## src/rtl/tia_pkg.sv

```systemverilog
// ---------------------------------------------------------------------------
// tia_pkg
//
// Shared definitions for the TIA horizontal phase sequencer:
//   - END_CNT_DEFAULT : default last horizontal LFSR value before wrap
//   - ph_oh_e         : one-hot phase encodings (phase 0..3)
//   - lfsr_step()     : one step of the 6-bit horizontal polynomial counter
// ---------------------------------------------------------------------------
package tia_pkg;

   // Last LFSR value of a line; the count after it is forced back to zero.
   localparam logic [5:0] END_CNT_DEFAULT = 6'b010100;

   // Width of the horizontal counter.
   localparam int HCNT_W = 6;

   // One-hot phase state. Bit 0 drives s1, bit 2 drives s2; bits 1 and 3
   // are the guard phases that keep the two clocks apart.
   typedef enum logic [3:0] {
      PH_0 = 4'b0001,
      PH_1 = 4'b0010,
      PH_2 = 4'b0100,
      PH_3 = 4'b1000
   } ph_oh_e;

   // XNOR-feedback shift: new LSB is the inverted XOR of the top two bits.
   // All-zero is a legal state for XNOR feedback, so the counter can start
   // from 000000 after reset or resync.
   function automatic logic [HCNT_W-1:0] lfsr_step(input logic [HCNT_W-1:0] h);
      lfsr_step = {h[4:0], ~(h[5] ^ h[4])};
   endfunction

endpackage : tia_pkg

```

## src/rtl/tia_hlfsr.sv

```systemverilog
// ---------------------------------------------------------------------------
// tia_hlfsr
//
// Horizontal polynomial counter with end-of-line decode.
//
// Ports:
//   clk    in   color clock
//   rst_n  in   asynchronous active-low reset
//   adv    in   advance request (edge leaving phase 3)
//   clr    in   synchronous clear (resync); has priority over adv
//   hcount out  6-bit LFSR count
//   wrap   out  registered one-clk pulse, high while hcount holds the
//               000000 that was just loaded by an end-of-line wrap
// ---------------------------------------------------------------------------
module tia_hlfsr
   import tia_pkg::*;
#(
   parameter logic [5:0] END_CNT = END_CNT_DEFAULT
) (
   input  logic              clk,
   input  logic              rst_n,
   input  logic              adv,
   input  logic              clr,
   output logic [HCNT_W-1:0] hcount,
   output logic              wrap
);

   logic [HCNT_W-1:0] hcount_nxt;
   logic              wrap_nxt;
   logic              at_end;

   assign at_end = (hcount == END_CNT);

   // wrap is only ever set on an advancing edge; every other edge clears
   // it, which makes it exactly one clk wide (the following phase 0).
   always_comb begin
      hcount_nxt = hcount;
      wrap_nxt   = 1'b0;
      if (clr) begin
         // Resync wins over a coincident wrap: count cleared, no pulse.
         hcount_nxt = '0;
         wrap_nxt   = 1'b0;
      end else if (adv) begin
         if (at_end) begin
            hcount_nxt = '0;
            wrap_nxt   = 1'b1;
         end else begin
            hcount_nxt = lfsr_step(hcount);
         end
      end
   end

   always_ff @(posedge clk or negedge rst_n) begin
      if (!rst_n) begin
         hcount <= '0;
         wrap   <= 1'b0;
      end else begin
         hcount <= hcount_nxt;
         wrap   <= wrap_nxt;
      end
   end

endmodule : tia_hlfsr

```

## src/rtl/tia_hphase_seq.sv

```systemverilog
// ---------------------------------------------------------------------------
// tia_hphase_seq
//
// Four-phase two-clock generator for the TIA horizontal logic, plus the
// horizontal LFSR counter that advances once per four color clocks.
//
// Ports:
//   clk    in   color clock
//   rst_n  in   asynchronous active-low reset
//   rsync  in   synchronous resync strobe (forces phase 0, count 0)
//   s1     out  phase-1 clock, one clk high per 4-clk period (phase 0)
//   s2     out  phase-2 clock, one clk high per 4-clk period (phase 2)
//   phase  out  binary phase index 0..3
//   hcount out  6-bit horizontal LFSR count
//   wrap   out  one-clk start-of-line pulse, coincident with s1
// ---------------------------------------------------------------------------
module tia_hphase_seq
   import tia_pkg::*;
#(
   parameter logic [5:0] END_CNT = END_CNT_DEFAULT
) (
   input  logic              clk,
   input  logic              rst_n,
   input  logic              rsync,
   output logic              s1,
   output logic              s2,
   output logic [1:0]        phase,
   output logic [HCNT_W-1:0] hcount,
   output logic              wrap
);

   ph_oh_e ph_q;
   ph_oh_e ph_nxt;
   logic   adv;

   // Next phase: rotate one position per edge. Any pattern outside the
   // four legal one-hot codes falls to the default and restarts at PH_0.
   always_comb begin
      ph_nxt = PH_0;
      if (rsync) begin
         ph_nxt = PH_0;
      end else begin
         case (ph_q)
            PH_0:    ph_nxt = PH_1;
            PH_1:    ph_nxt = PH_2;
            PH_2:    ph_nxt = PH_3;
            PH_3:    ph_nxt = PH_0;
            default: ph_nxt = PH_0;
         endcase
      end
   end

   always_ff @(posedge clk or negedge rst_n) begin
      if (!rst_n) begin
         ph_q <= PH_0;
      end else begin
         ph_q <= ph_nxt;
      end
   end

   // Clocks come straight off the state flops so they are glitch-free;
   // phases 1 and 3 keep them at least one clk apart on both sides.
   assign s1 = ph_q[0];
   assign s2 = ph_q[2];

   always_comb begin
      phase = 2'd0;
      case (ph_q)
         PH_1:    phase = 2'd1;
         PH_2:    phase = 2'd2;
         PH_3:    phase = 2'd3;
         default: phase = 2'd0;
      endcase
   end

   // The counter steps on the edge leaving phase 3, unless a resync on the
   // same edge is clearing everything.
   assign adv = ph_q[3] & ~rsync;

   tia_hlfsr #(
      .END_CNT (END_CNT)
   ) u_hlfsr (
      .clk    (clk),
      .rst_n  (rst_n),
      .adv    (adv),
      .clr    (rsync),
      .hcount (hcount),
      .wrap   (wrap)
   );

endmodule : tia_hphase_seq

```

## config.mk

```make
export PLATFORM = asap7
export DESIGN_NAME = tia_hphase_seq
export DESIGN_NICKNAME = d
export VERILOG_FILES = /design/src/rtl/tia_pkg.sv /design/src/rtl/tia_hlfsr.sv /design/src/rtl/tia_hphase_seq.sv
export SDC_FILE = /design/constraint.sdc
export NUM_CORES = 1
export LEC_CHECK = 0
export BUFFER_PORTS_ARGS = -buffer_cell BUFx2_ASAP7_75t_R
export CAP_MARGIN = 10
export CORE_AREA = 1 1 5.1 5.3
export CORNER = BC
export CTS_BUF_LIST = BUFx8_ASAP7_75t_R
export CTS_CLUSTER_DIAMETER = 30
export DETAILED_ROUTE_END_ITERATION = 16
export DIE_AREA = 0 0 6.1 6.3
export PLACE_DENSITY = 0.85
export SLEW_MARGIN = 20
export SYNTH_ARGS = -nofsm -noshare
export SYNTH_HDL_FRONTEND = slang
export SYNTH_HIERARCHICAL = 1
export SYNTH_MINIMUM_KEEP_SIZE = 0
export SYNTH_SLANG_ARGS = --single-unit
export TNS_END_PERCENT = 1
```

## constraint.sdc

```tcl
# times in ps, capacitances in fF
create_clock -name clk -period 220 [get_ports clk]
set_input_delay 44 -clock clk [delete_from_list [all_inputs] [get_ports clk]]
set_output_delay 44 -clock clk [all_outputs]
set_load 0.5 [all_outputs]
```

Yosys cells after proc, flatten, opt, wreduce, memory -nomap -nowiden

Cells that the tools add are included.

Register bits after elaboration: 11
Output and inout bits: 11
Word-level logic and storage cells: 22
Input port bits: 3

Equal/unequal tests: 5
Muxes and demuxes: 9
Bitwise operators: 4
Reductions and logical operators: 1

Operators by type and width:

| cell                 | number |
|---|---|
| $mux W6              | 3 |
| $pmux W4 S3          | 1 |
| $eq A6 B5 Y1 const B | 1 |
| $pmux W2 S3          | 1 |
| $eq A4 B1 Y1 const B | 1 |
| $eq A4 B2 Y1 const B | 1 |
| $eq A4 B3 Y1 const B | 1 |
| $eq A4 B4 Y1 const B | 1 |
| $mux W4              | 1 |
| $mux W1              | 3 |
| $not A1 Y1           | 2 |
| $reduce_bool A2 Y1   | 1 |
| $and A1 B1 Y1        | 1 |
| $xor A1 B1 Y1        | 1 |

Logic depth before layout (Yosys ltp)

Gate-level depths: netlist (run 1).

Depth after elaboration: 5
Gate-level depth with buffers: 4
Gate-level depth less buffers: 4

Modules after synthesis

The synthesis (run 1) kept the hierarchy.

By module, submodules not included:

| module         | area an instance (µm²) | cells each | instances | seq. area each (µm²) |
|---|---|---|---|---|
| tia_hlfsr      | 5.293                  | 36         | 1         | 2.654 |
| tia_hphase_seq | 3.426                  | 22         | 1         | 1.516 |

Least setup slack after synthesis (run 1)

Ideal clock, no wire load.

Path kind: reg-to-reg
Start: register ph_q[3]
End: register u_hlfsr.hcount[0]
Library setup time: 14.8 ps
Path buffers: 1
Path slack: 76.7 ps
Stages on the path, launching flop included: 5
Arrival time: 128.5 ps
Required time: 205.2 ps
Clock period less this slack: 143.3 ps
Path through: DFFASRHQNx1 -> NOR2x1 -> BUFx2 -> NAND2x1 -> OA211x2

Cells in the longest elaborated chain, start to end: 2

Ends and longest elaborated chain:

| element                             | line                 | source |
|---|---|---|
| start, declared                     | tia_hphase_seq.sv:32 | `ph_oh_e ph_q;` |
| start signal, assigned              | tia_hphase_seq.sv:57 | `ph_q <= ph_nxt;` |
| $and A1 B1 Y1                       | tia_hphase_seq.sv:78 | `assign adv = ph_q[3] & ~rsync;` |
| via adv                             | tia_hphase_seq.sv:34 | `logic adv;` |
| $reduce_bool A2 Y1 (no source line) | -                    |  |
| end signal, assigned                | tia_hlfsr.sv:58      | `hcount <= hcount_nxt;` |
| end, declared                       | tia_hlfsr.sv:24      | `output logic [HCNT_W-1:0] hcount,` |

The timed path passes the listed nets, and every way through them passes these cells.
A chain may end at the register's enable or synchronous reset.

Worst setup path in the final report (run 1)

Start: register ph_q[2]
End: output phase[1]

Cells in the longest elaborated chain, start to end: 2
Elaborated cells on any way between the ends: 4
Classes of those cells: eq/ne (3); mux (1)

Ends and longest elaborated chain:

| element                              | line                 | source |
|---|---|---|
| $eq A4 B4 Y1 (tied with other cells) | tia_hphase_seq.sv:68 | `case (ph_q)` |
| $pmux W2 S3 *                        | tia_hphase_seq.sv:68 |  |
| end, declared                        | tia_hphase_seq.sv:27 | `output logic [1:0] phase,` |

Every way passes the cells marked *; elsewhere a longest branch is shown, timed or not.

==> key figures, run 1 <==
Finish
  • Seq. cell area: 4.17 um^2
  • Multi-input gate area: 3.72 um^2
  • Final instance area: 11.4 um^2
  • Final #Nets: 87
  • Number of diodes: 0
  • Area delta synth->final: 31.1%
  • Ratio of cells with drive above 1 in the final layout: 41.0%
  • Fillcell total: 83

Routing
  • Vias per inst: 4.96
  • Antenna Violating Nets Remaining: 0
  • M3 Wirelength: 70 um
  • DR pass1 iterations: 2
  • M2 wire length: 51 um
  • DRC viols: 0
  • DR WL/cell: 1.27 um
  • Post-Route WL: 143 um
  • Vias: between 500 and 600
  • DR WL M4: roughly 9 um
  • 1st-iter DRT viols: 8

Timing
  • Setup-failing EPs final: 0
  • Final-report hold violation count: 0
  • Max-slew violation count: 0
  • Fin crit period: around 190 ps
  • Max Fclk: 5.17 GHz
  • Slew @ Worst Pin: 69.3 ps
  • RSZ-0062 raised after global routing: false
  • Sum Neg Setup Slack: 0 ps
  • Rel. slew slack: between 70 and 80%
  • Part of the cycle the worst path needs: 87.9%
  • Worst Hold Slack: between 10 and 15 ps
  • Clk_skew: a little over 0.8 ps

Floorplanning
  • Core area: 16.4 um^2
  • Die area: approximately 38 um^2
  • Die width: 6.10 um
  • Die Y: 6.30 um
  • Io pins: 14
  • Row cnt: 15
  • Initial core utilization: 53.2%

Setup path
  • Max Fanout on Critical Path: 6
  • Worst Setup Start Kind: register
  • Reg2reg path depth: 4
  • WP data arrival: approximately 150 ps
  • Origin of the critical flop-to-flop path: ph_q[3]
  • Critical Path RT: 176 ps
  • Reg2reg end: u_hlfsr/hcount[3]
  • Setup slack, reg-to-reg: 56 ps
  • Crit path kind: register to primary output
  • Setup crit end kind: primary output

Logic synthesis
  • Mapped Cells: 58
  • Ys async rst share: 100%
  • Yosys cell types: 21
  • Synth Cell Area: 8.72 um^2
  • Synth warn: 33
  • Top FF cell, synth: DFFASRHQNx1
  • Synth Register Bits: 11
  • Avg Inst Size Synth: about 0.15 um^2
  • Post-synthesis sequential area ratio: between 40% and 50%

Place
  • Post-DP Area: 10.9 um^2
  • HPWL Detailed: 108 um
  • Placer Congestion: between 0.4 and 0.5
  • Port buffer count: 13

Global routing
  • Vias in the first global route: around 570
  • Global-route wire length before repair: 241 um
  • Tot GR Track Use: 5.20%
  • Pin count of the biggest net entering global routing: 13
  • Total grt overflow: 0

CTS
  • Clock latency on the worst-skew pair: 32 ps
  • CTS root buffer: BUFx8
  • Post-CTS sizing: 0
  • CTS sink count: 11
  • CTS max path bufs: 2
  • CTS tree: built
  • Setup Fix Bufs, Post-CTS: 0
  • Clock slew at reported path FFs: 9 ps
  • Htree depth: 1
  • Hold-fix buffers, CTS: 0
  • Total CTS buffers: 3

Power and ir drop
  • PwrDens: between 15000 and 20000 nW/um^2
  • Peak supply drop: 5.67 mV
  • Leakage: slightly below 6 nW

Run status
  • Status: completed

Flow run
  • Max-cap check violation count: 0

Worst hold path
  • Hold WC Path Type: primary input to async pin
==> placed cells by master, fill, tap and decap left out <==
cell type	instances
AND2x4	2
AND3x1	2
AND3x2	1
AND4x2	3
AND5x2	1
AO21x1	1
BUFx2	13
BUFx8	3
DFFASRHQNx1	11
INVx1	10
INVx2	3
INVx5	1
NAND2x1	4
NAND2x2	1
NOR2x1	1
OA211x2	4
OA21x2	1
OAI21x1	2
OR3x1	4
TIEHIx1	11
XOR2x1	3
XOR2x2	1
==> synthesized netlist by cell type, types with 2 or more instances <==
cell type | n | area, um^2
AND3x1 | 2 | 0.175
DFFASRHQNx1 | 11 | 4.17
AND4x2 | 3 | 0.350
OAI21x1 | 2 | 0.233
NAND2x1 | 4 | 0.350
OA211x2 | 4 | 0.467
OR3x1 | 4 | 0.350
XOR2x1 | 3 | 0.525
INVx1 | 9 | 0.394
AND2x4 | 2 | 0.292
TIEHIx1 | 2 | 0.0875
INVx2 | 3 | 0.175
==> area by class of cell <==
class / count / area share, %
clock buffer: 3 / 4.59
clock inverter: 1 / 0.383
inverter: 13 / 5.87
multi-input combinational: 31 / 32.5
sequential: 11 / 36.5
tap: 30 / 7.65
tie: 11 / 4.21
timing repair buffer: 13 / 8.29
==> stage by stage <==
step / util, % / total power (W) / setup slack (ps) / instances
finish: 69.7 / 0.000206 / 26.7 / 113
global route: 69.7 / 0.000213 / 23.5 / 113
CTS: 69.7 / 0.000208 / 25.6 / 113
detailed placement: 66.2 / 0.000117 / 59.6 / 109
global placement: 66.2 / 0.000116 / 61.2 / 109
floorplan: - / 0.000105 / 76.7 / 67
==> state kept, by name, summed over array words and instances, names as in the netlist <==
name and cells:
ph_q 4, u_hlfsr/wrap 1, u_hlfsr/hcount 6
==> layer usage <==
metal / track usage (%) / share of wire, % / vias up
M5: 4.57 / 7.7 / 0
M6: 0 / 0 / 0
M3: 9.60 / 49 / 24
M4: 2.06 / 6.3 / 14
M2: 9.56 / 36 / 301
M1: - / - / 221
M7: 0 / 0 / -
==> worst max-delay path, stage by stage (launching register included) <==
cell and delay, ps:
DFFASRHQNx1 63, XOR2x1 22, AND3x1 19, BUFx2 13
==> power breakdown <==
part | switching (W) | total [W] | internal (W)
sequential | 0.0000154 | 0.0000709 | 0.0000555
clock | 0.0000279 | 0.0000904 | 0.0000626
combinational | 0.0000187 | 0.0000451 | 0.0000264
==> logic make-up after synthesis <==
| group | share of synthesized area [%] |
|---|---|
| AOI/OAI and AO/OA | 10.2 |
| buffers and inverters | 8.53 |
| and+or+nand+nor | 24.6 |
| other | 1.00 |
| DFF | 47.8 |
| xor gates and xnor gates | 7.86 |
==> worst max-delay path by stage <==
stage,from,to,depth (start not counted)
after floorplan,ph_q[3],u_hlfsr/hcount[0],4
after CTS,ph_q[2],phase[1],3
final,ph_q[2],phase[1],3
after global placement,ph_q[2],phase[1],3
after detailed placement,ph_q[3],u_hlfsr/hcount[3],4
after global routing,ph_q[2],phase[1],3
No activity file was read; power rests on OpenSTA's default activity.
==> inputs of run 2 (changes only) <==
Settings changed: RECOVER_POWER set to 100.
==> run 2 against run 1 <==
Compared with the run above:
- sequential share of layout area rose by 0.28 points
- final cell count did not move
- non-clock buffer count is the same
- global-route usage unchanged
- critical path type unchanged
- critical endpoint unchanged
- largest power group unchanged
==> key figures, run 2 (synthesis gave the netlist of run 1 again) <==
Run status
  • Status: completed

Floorplanning
  • Initial core utilization: between 50% and 60%
  • Io pins: 14
  • Die width: roughly 6.1 um
  • Core area: approximately 16 um^2
  • Die area: about 38 um^2
  • Die Y: 6.30 um
  • Row cnt: 15

Finish
  • Max reg flops: 6
  • Layout Utilization: 69.2%
  • Final #Nets: 87
  • Multi-input gate area: 3.66 um^2
  • Number of diodes: 0
  • Commonest non-fill, non-tap cell in the layout: BUFx2
  • Area delta synth->final: 30.1%
  • Ratio of cells with drive above 1 in the final layout: roughly two fifths
  • Final instance area: 11.3 um^2
  • Seq. cell area: 4.17 um^2
  • Register with the most flip-flops: u_hlfsr/hcount
  • Most frequent cells in the layout: BUFx2 (13), INVx1 (12), DFFASRHQNx1 (11), TIEHIx1 (11)
  • Fillcell total: 84
  • Biggest regs: u_hlfsr/hcount x6, ph_q x4, u_hlfsr/wrap x1

Timing
  • Max Fclk: 5.17 GHz
  • RSZ-0062 raised after global routing: false
  • Setup-failing EPs final: 0
  • Fin crit period: 193 ps
  • Clk_skew: roughly 0.81 ps
  • Part of the cycle the worst path needs: approximately 88%
  • Slew @ Worst Pin: between 60 and 70 ps
  • Max-slew violation count: 0
  • Final-report hold violation count: 0
  • Rel. slew slack: 78.8%
  • Final setup margin: 26.7 ps
  • Sum Neg Setup Slack: 0 ps

Global routing
  • Global-route wire length before repair: approximately 240 um
  • Total grt overflow: 0
  • Vias in the first global route: 569
  • Tot GR Track Use: 5.20%
  • Pin count of the biggest net entering global routing: 13

Setup path
  • Cell family with most CP delay: flip-flops
  • CP max stage cell: DFFASRHQNx1
  • Max Fanout on Critical Path: 6
  • CP cell instances: XOR2x1 > AND3x1 > BUFx2
  • Worst Setup Start Kind: register
  • Worst path bufs/invs: 1
  • Critical Path RT: 176 ps
  • Crit path kind: register to primary output
  • Setup crit end kind: primary output
  • Worst path max stage delay: roughly 63 ps
  • WP data arrival: 149 ps

CTS
  • Hold-fix buffers, CTS: 0
  • CTS tree: built
  • Htree depth: 1
  • CTS root buffer: BUFx8
  • CTS sink count: 11
  • Clock slew at reported path FFs: 9 ps
  • Total CTS buffers: 3
  • CTS max path bufs: 2
  • Post-CTS sizing: 0
  • Setup Fix Bufs, Post-CTS: 0
  • Clock latency on the worst-skew pair: approximately 32 ps

Routing
  • DRC viols: 0
  • DR pass1 iterations: 2
  • Antenna Violating Nets Remaining: 0
  • DR WL/cell: 1.26 um
  • Vias per inst: 4.87
  • Vias: 550
  • Post-Route WL: around 140 um
  • 1st-iter DRT viols: 7

Power and ir drop
  • Net Sw Frac: ~30%
  • Leakage: ~5.7 nW
  • Peak supply drop: about 5.7 mV
  • Psw: between 0.00006 and 0.00007 W
  • PwrDens: around 18000 nW/um^2
  • Internal power: between 0.0001 and 0.00015 W
  • Share of power burned in registers: 34.4%
  • Pwr Total: 0.000206 W
  • Clock power frac: 43.9%
  • Logic gate share of total power: between 20% and 30%

Place
  • Placer Congestion: 0.476
  • HPWL Detailed: 108 um
  • Pre-CTS WS: 59.6 ps
  • Post-DP Area: ~11 um^2
  • Port buffer count: 13

Flow run
  • Max-cap check violation count: 0

Worst hold path
  • Hold WC Path Type: primary input to async pin
==> run 2: changes by cell type in the layout (fill, tap and decap cells not counted) <==
cell	previous run	this run
AND2x2	0	1
AND2x4	2	1
INVx1	10	12
INVx2	3	1
==> run 2: area by class of cell <==
type	count	share of cell area [%]
multi-input cells	31	32.3
well taps	30	7.71
inverters	13	5.66
tie cells	11	4.24
repair buffers	13	8.35
clock inverters	1	0.386
clock buffers	3	4.63
flip-flops and latches	11	36.8
==> run 2: path summary, 6_finish.rpt <==
check,start,to,slack [ps],cells past startpoint
min,rst_n,u_hlfsr/hcount[4],13,1
max,ph_q[2],phase[1],27,3
max reg2reg,ph_q[3],u_hlfsr/hcount[3],59,4
max in group asynchronous,rst_n,ph_q[0],184,1
min reg2reg,u_hlfsr/hcount[2],u_hlfsr/hcount[3],50,2
min in group clk,rsync,u_hlfsr/hcount[5],35,3
==> run 2: layer usage <==
metal	wire length (um)	global-route usage, %
M2	50	9.56
M3	70	9.60
M4	9	2.06
M5	11	4.57
M6	0	0
M7	0	0
==> run 2: power by group through the flow <==
stage                     clock network (W)  logic [W]  registers [W]
after floorplan                           0  0.0000347      0.0000702
after global placement                    0  0.0000444      0.0000714
after CTS                         0.0000914  0.0000455      0.0000710
final                             0.0000903  0.0000447      0.0000708
after global routing              0.0000939  0.0000468      0.0000715
after detailed placement                  0  0.0000449      0.0000719
==> run 2: stage by stage <==
stage          cells  hold slack (ps)
2_1_floorplan     67             18.2
3_3_place_gp     109             48.8
3_5_place_dp     109             48.7
4_1_cts          113             12.9
5_1_grt          113             14.1
6_report         113             12.9
==> inputs of run 3 (changes only) <==
Clock period 220 ps to 200 ps, I/O delays scaled along.
==> run 3 against run 2 <==
Compared with the run above:
- total power is 9.5% higher
- via count is 6.2% higher
- die area stayed put
- hold slack worse by 3.7 ps
- cell area stayed put
- largest power group unchanged
- count of clock-buffer cells in the layout stayed put
- sequential share of layout area stayed put
- clock skew is 0.16 ps lower
- routed wire length stayed put
- first-iteration DRC count is 57% lower
- global-route usage hardly changed
==> key figures, run 3 (synthesis gave the netlist of run 1 again) <==
Setup path
  • Crit path kind: register to primary output
  • Setup crit end kind: primary output
  • Origin of the critical flop-to-flop path: ph_q[3]
  • Critical Path RT: 160 ps
  • CP cell instances: XOR2x1 > AND3x1 > BUFx2
  • Setup slack, reg-to-reg: a little under 40 ps
  • CP max stage cell: DFFASRHQNx1
  • Reg2reg end: u_hlfsr/hcount[3]
  • Reg2reg path depth: 4
  • Worst Setup Start Kind: register
  • Worst path max stage delay: 64 ps
  • Max Fanout on Critical Path: 6
  • WP data arrival: 151 ps

Power and ir drop
  • Leakage: approximately 5.7 nW
  • Pwr Total: 0.000225 W
  • PwrDens: 19900 nW/um^2
  • Peak supply drop: 5.34 mV

Routing
  • Antenna Violating Nets Remaining: 0
  • DRC viols: 0
  • 1st-iter DRT viols: 3
  • Vias: slightly below 600
  • Vias per inst: ~5.2
  • Post-Route WL: 142 um
  • DR pass1 iterations: 2
  • DR WL/cell: 1.26 um

CTS
  • Setup Fix Bufs, Post-CTS: 0
  • Clock latency on the worst-skew pair: 32 ps
  • Htree depth: 1
  • Hold-fix buffers, CTS: 0
  • CTS sink count: 11
  • CTS root buffer: BUFx8
  • CTS tree: built
  • CTS max path bufs: 2
  • Total CTS buffers: 3
  • Clock slew at reported path FFs: 9 ps
  • Post-CTS sizing: 0

Floorplanning
  • Die width: 6.10 um
  • Row cnt: 15
  • Core area: about 16 um^2
  • Die area: ~38 um^2
  • Die Y: 6.30 um
  • Io pins: 14
  • Initial core utilization: 53.2%

Timing
  • RSZ-0062 raised after global routing: false
  • Sum Neg Setup Slack: 0 ps
  • Max Fclk: 5.25 GHz
  • Setup-failing EPs final: 0
  • Final-report hold violation count: 0
  • Fin crit period: 191 ps
  • Clk_skew: around 0.65 ps
  • Slew @ Worst Pin: 68.1 ps
  • Part of the cycle the worst path needs: 95.3%
  • Max-slew violation count: 0
  • Rel. slew slack: 78.7%
  • Final setup margin: ~9.4 ps

Place
  • HPWL Detailed: 110 um
  • Pre-CTS WS: 39.2 ps
  • Post-DP Area: 10.9 um^2
  • Placer Congestion: 0.474
  • Port buffer count: 13

Flow run
  • Max-cap check violation count: 0

Worst hold path
  • Hold WC Path Type: primary input to async pin

Finish
  • Max reg flops: 6
  • Layout Utilization: between 60 and 70%
  • Biggest regs: u_hlfsr/hcount x6, ph_q x4, u_hlfsr/wrap x1
  • Number of diodes: 0
  • Ratio of cells with drive above 1 in the final layout: 38.6%
  • Final instance area: 11.3 um^2
  • Final #Nets: 87
  • Area delta synth->final: 30.1%
  • Register with the most flip-flops: u_hlfsr/hcount
  • Most frequent cells in the layout: BUFx2 (13), INVx1 (12), DFFASRHQNx1 (11), TIEHIx1 (11)
  • Commonest non-fill, non-tap cell in the layout: BUFx2

Global routing
  • Vias in the first global route: 584
  • Total grt overflow: 0
  • Pin count of the biggest net entering global routing: 13
  • Global-route wire length before repair: 247 um
  • Tot GR Track Use: 5.16%

Run status
  • Status: completed
## run 3: cell counts in the layout (fill, tap and decap cells not counted)
No cell type changed its count.
## run 3: power by group
part / leakage, nW / total, W / switching, W / internal [W]
clock network: 0.473 / 0.0000990 / 0.0000302 / 0.0000688
logic: 4.09 / 0.0000485 / 0.0000198 / 0.0000287
registers: 1.13 / 0.0000779 / 0.0000168 / 0.0000610
## run 3: layout make-up
type / count / area, um^2
fill: 85 / 5.06
inverter: 13 / 0.642
tap: 30 / 0.875
sequential: 11 / 4.17
clock buffer: 3 / 0.525
clock inverter: 1 / 0.0437
tie: 11 / 0.481
multi-input combinational: 31 / 3.66
timing repair buffer: 13 / 0.948
## run 3: routing by layer
metal / GRT usage (%) / wire (um) / vias to the layer above
M1: - / - / 221
M2: 10.5 / 47 / 312
M3: 9.76 / 72 / 39
M4: 1.72 / 11 / 12
M5: 3.48 / 10 / 0
M6: 0 / 0 / 0
M7: 0 / 0 / -
## run 3: worst max path at each step
stage | start | endpoint | slack (ps) | depth (start not counted)
after CTS | ph_q[2] | phase[1] | 9 | 3
after global placement | ph_q[3] | u_hlfsr/hcount[5] | 42 | 4
after detailed placement | ph_q[3] | u_hlfsr/hcount[3] | 39 | 4
after floorplan | ph_q[3] | u_hlfsr/hcount[0] | 57 | 4
final | ph_q[2] | phase[1] | 9 | 3
after global routing | ph_q[2] | phase[1] | 6 | 3
## run 3: metrics by stage
| stage | hold WS (ps) | instances |
|---|---|---|
| after CTS | 9.73 | 113 |
| after global routing | 10.1 | 113 |
| after detailed placement | 44.8 | 109 |
| after floorplan | 14.2 | 67 |
| after global placement | 44.8 | 109 |
| final | 9.27 | 113 |
## run 3: critical path: cells and delay by family, from the launching register on
family / cells / cell delay (ps)
flip-flops: 1 / 64
XOR/XNOR: 1 / 22
buffers and inverters: 1 / 13
AND/OR/NAND/NOR: 1 / 19
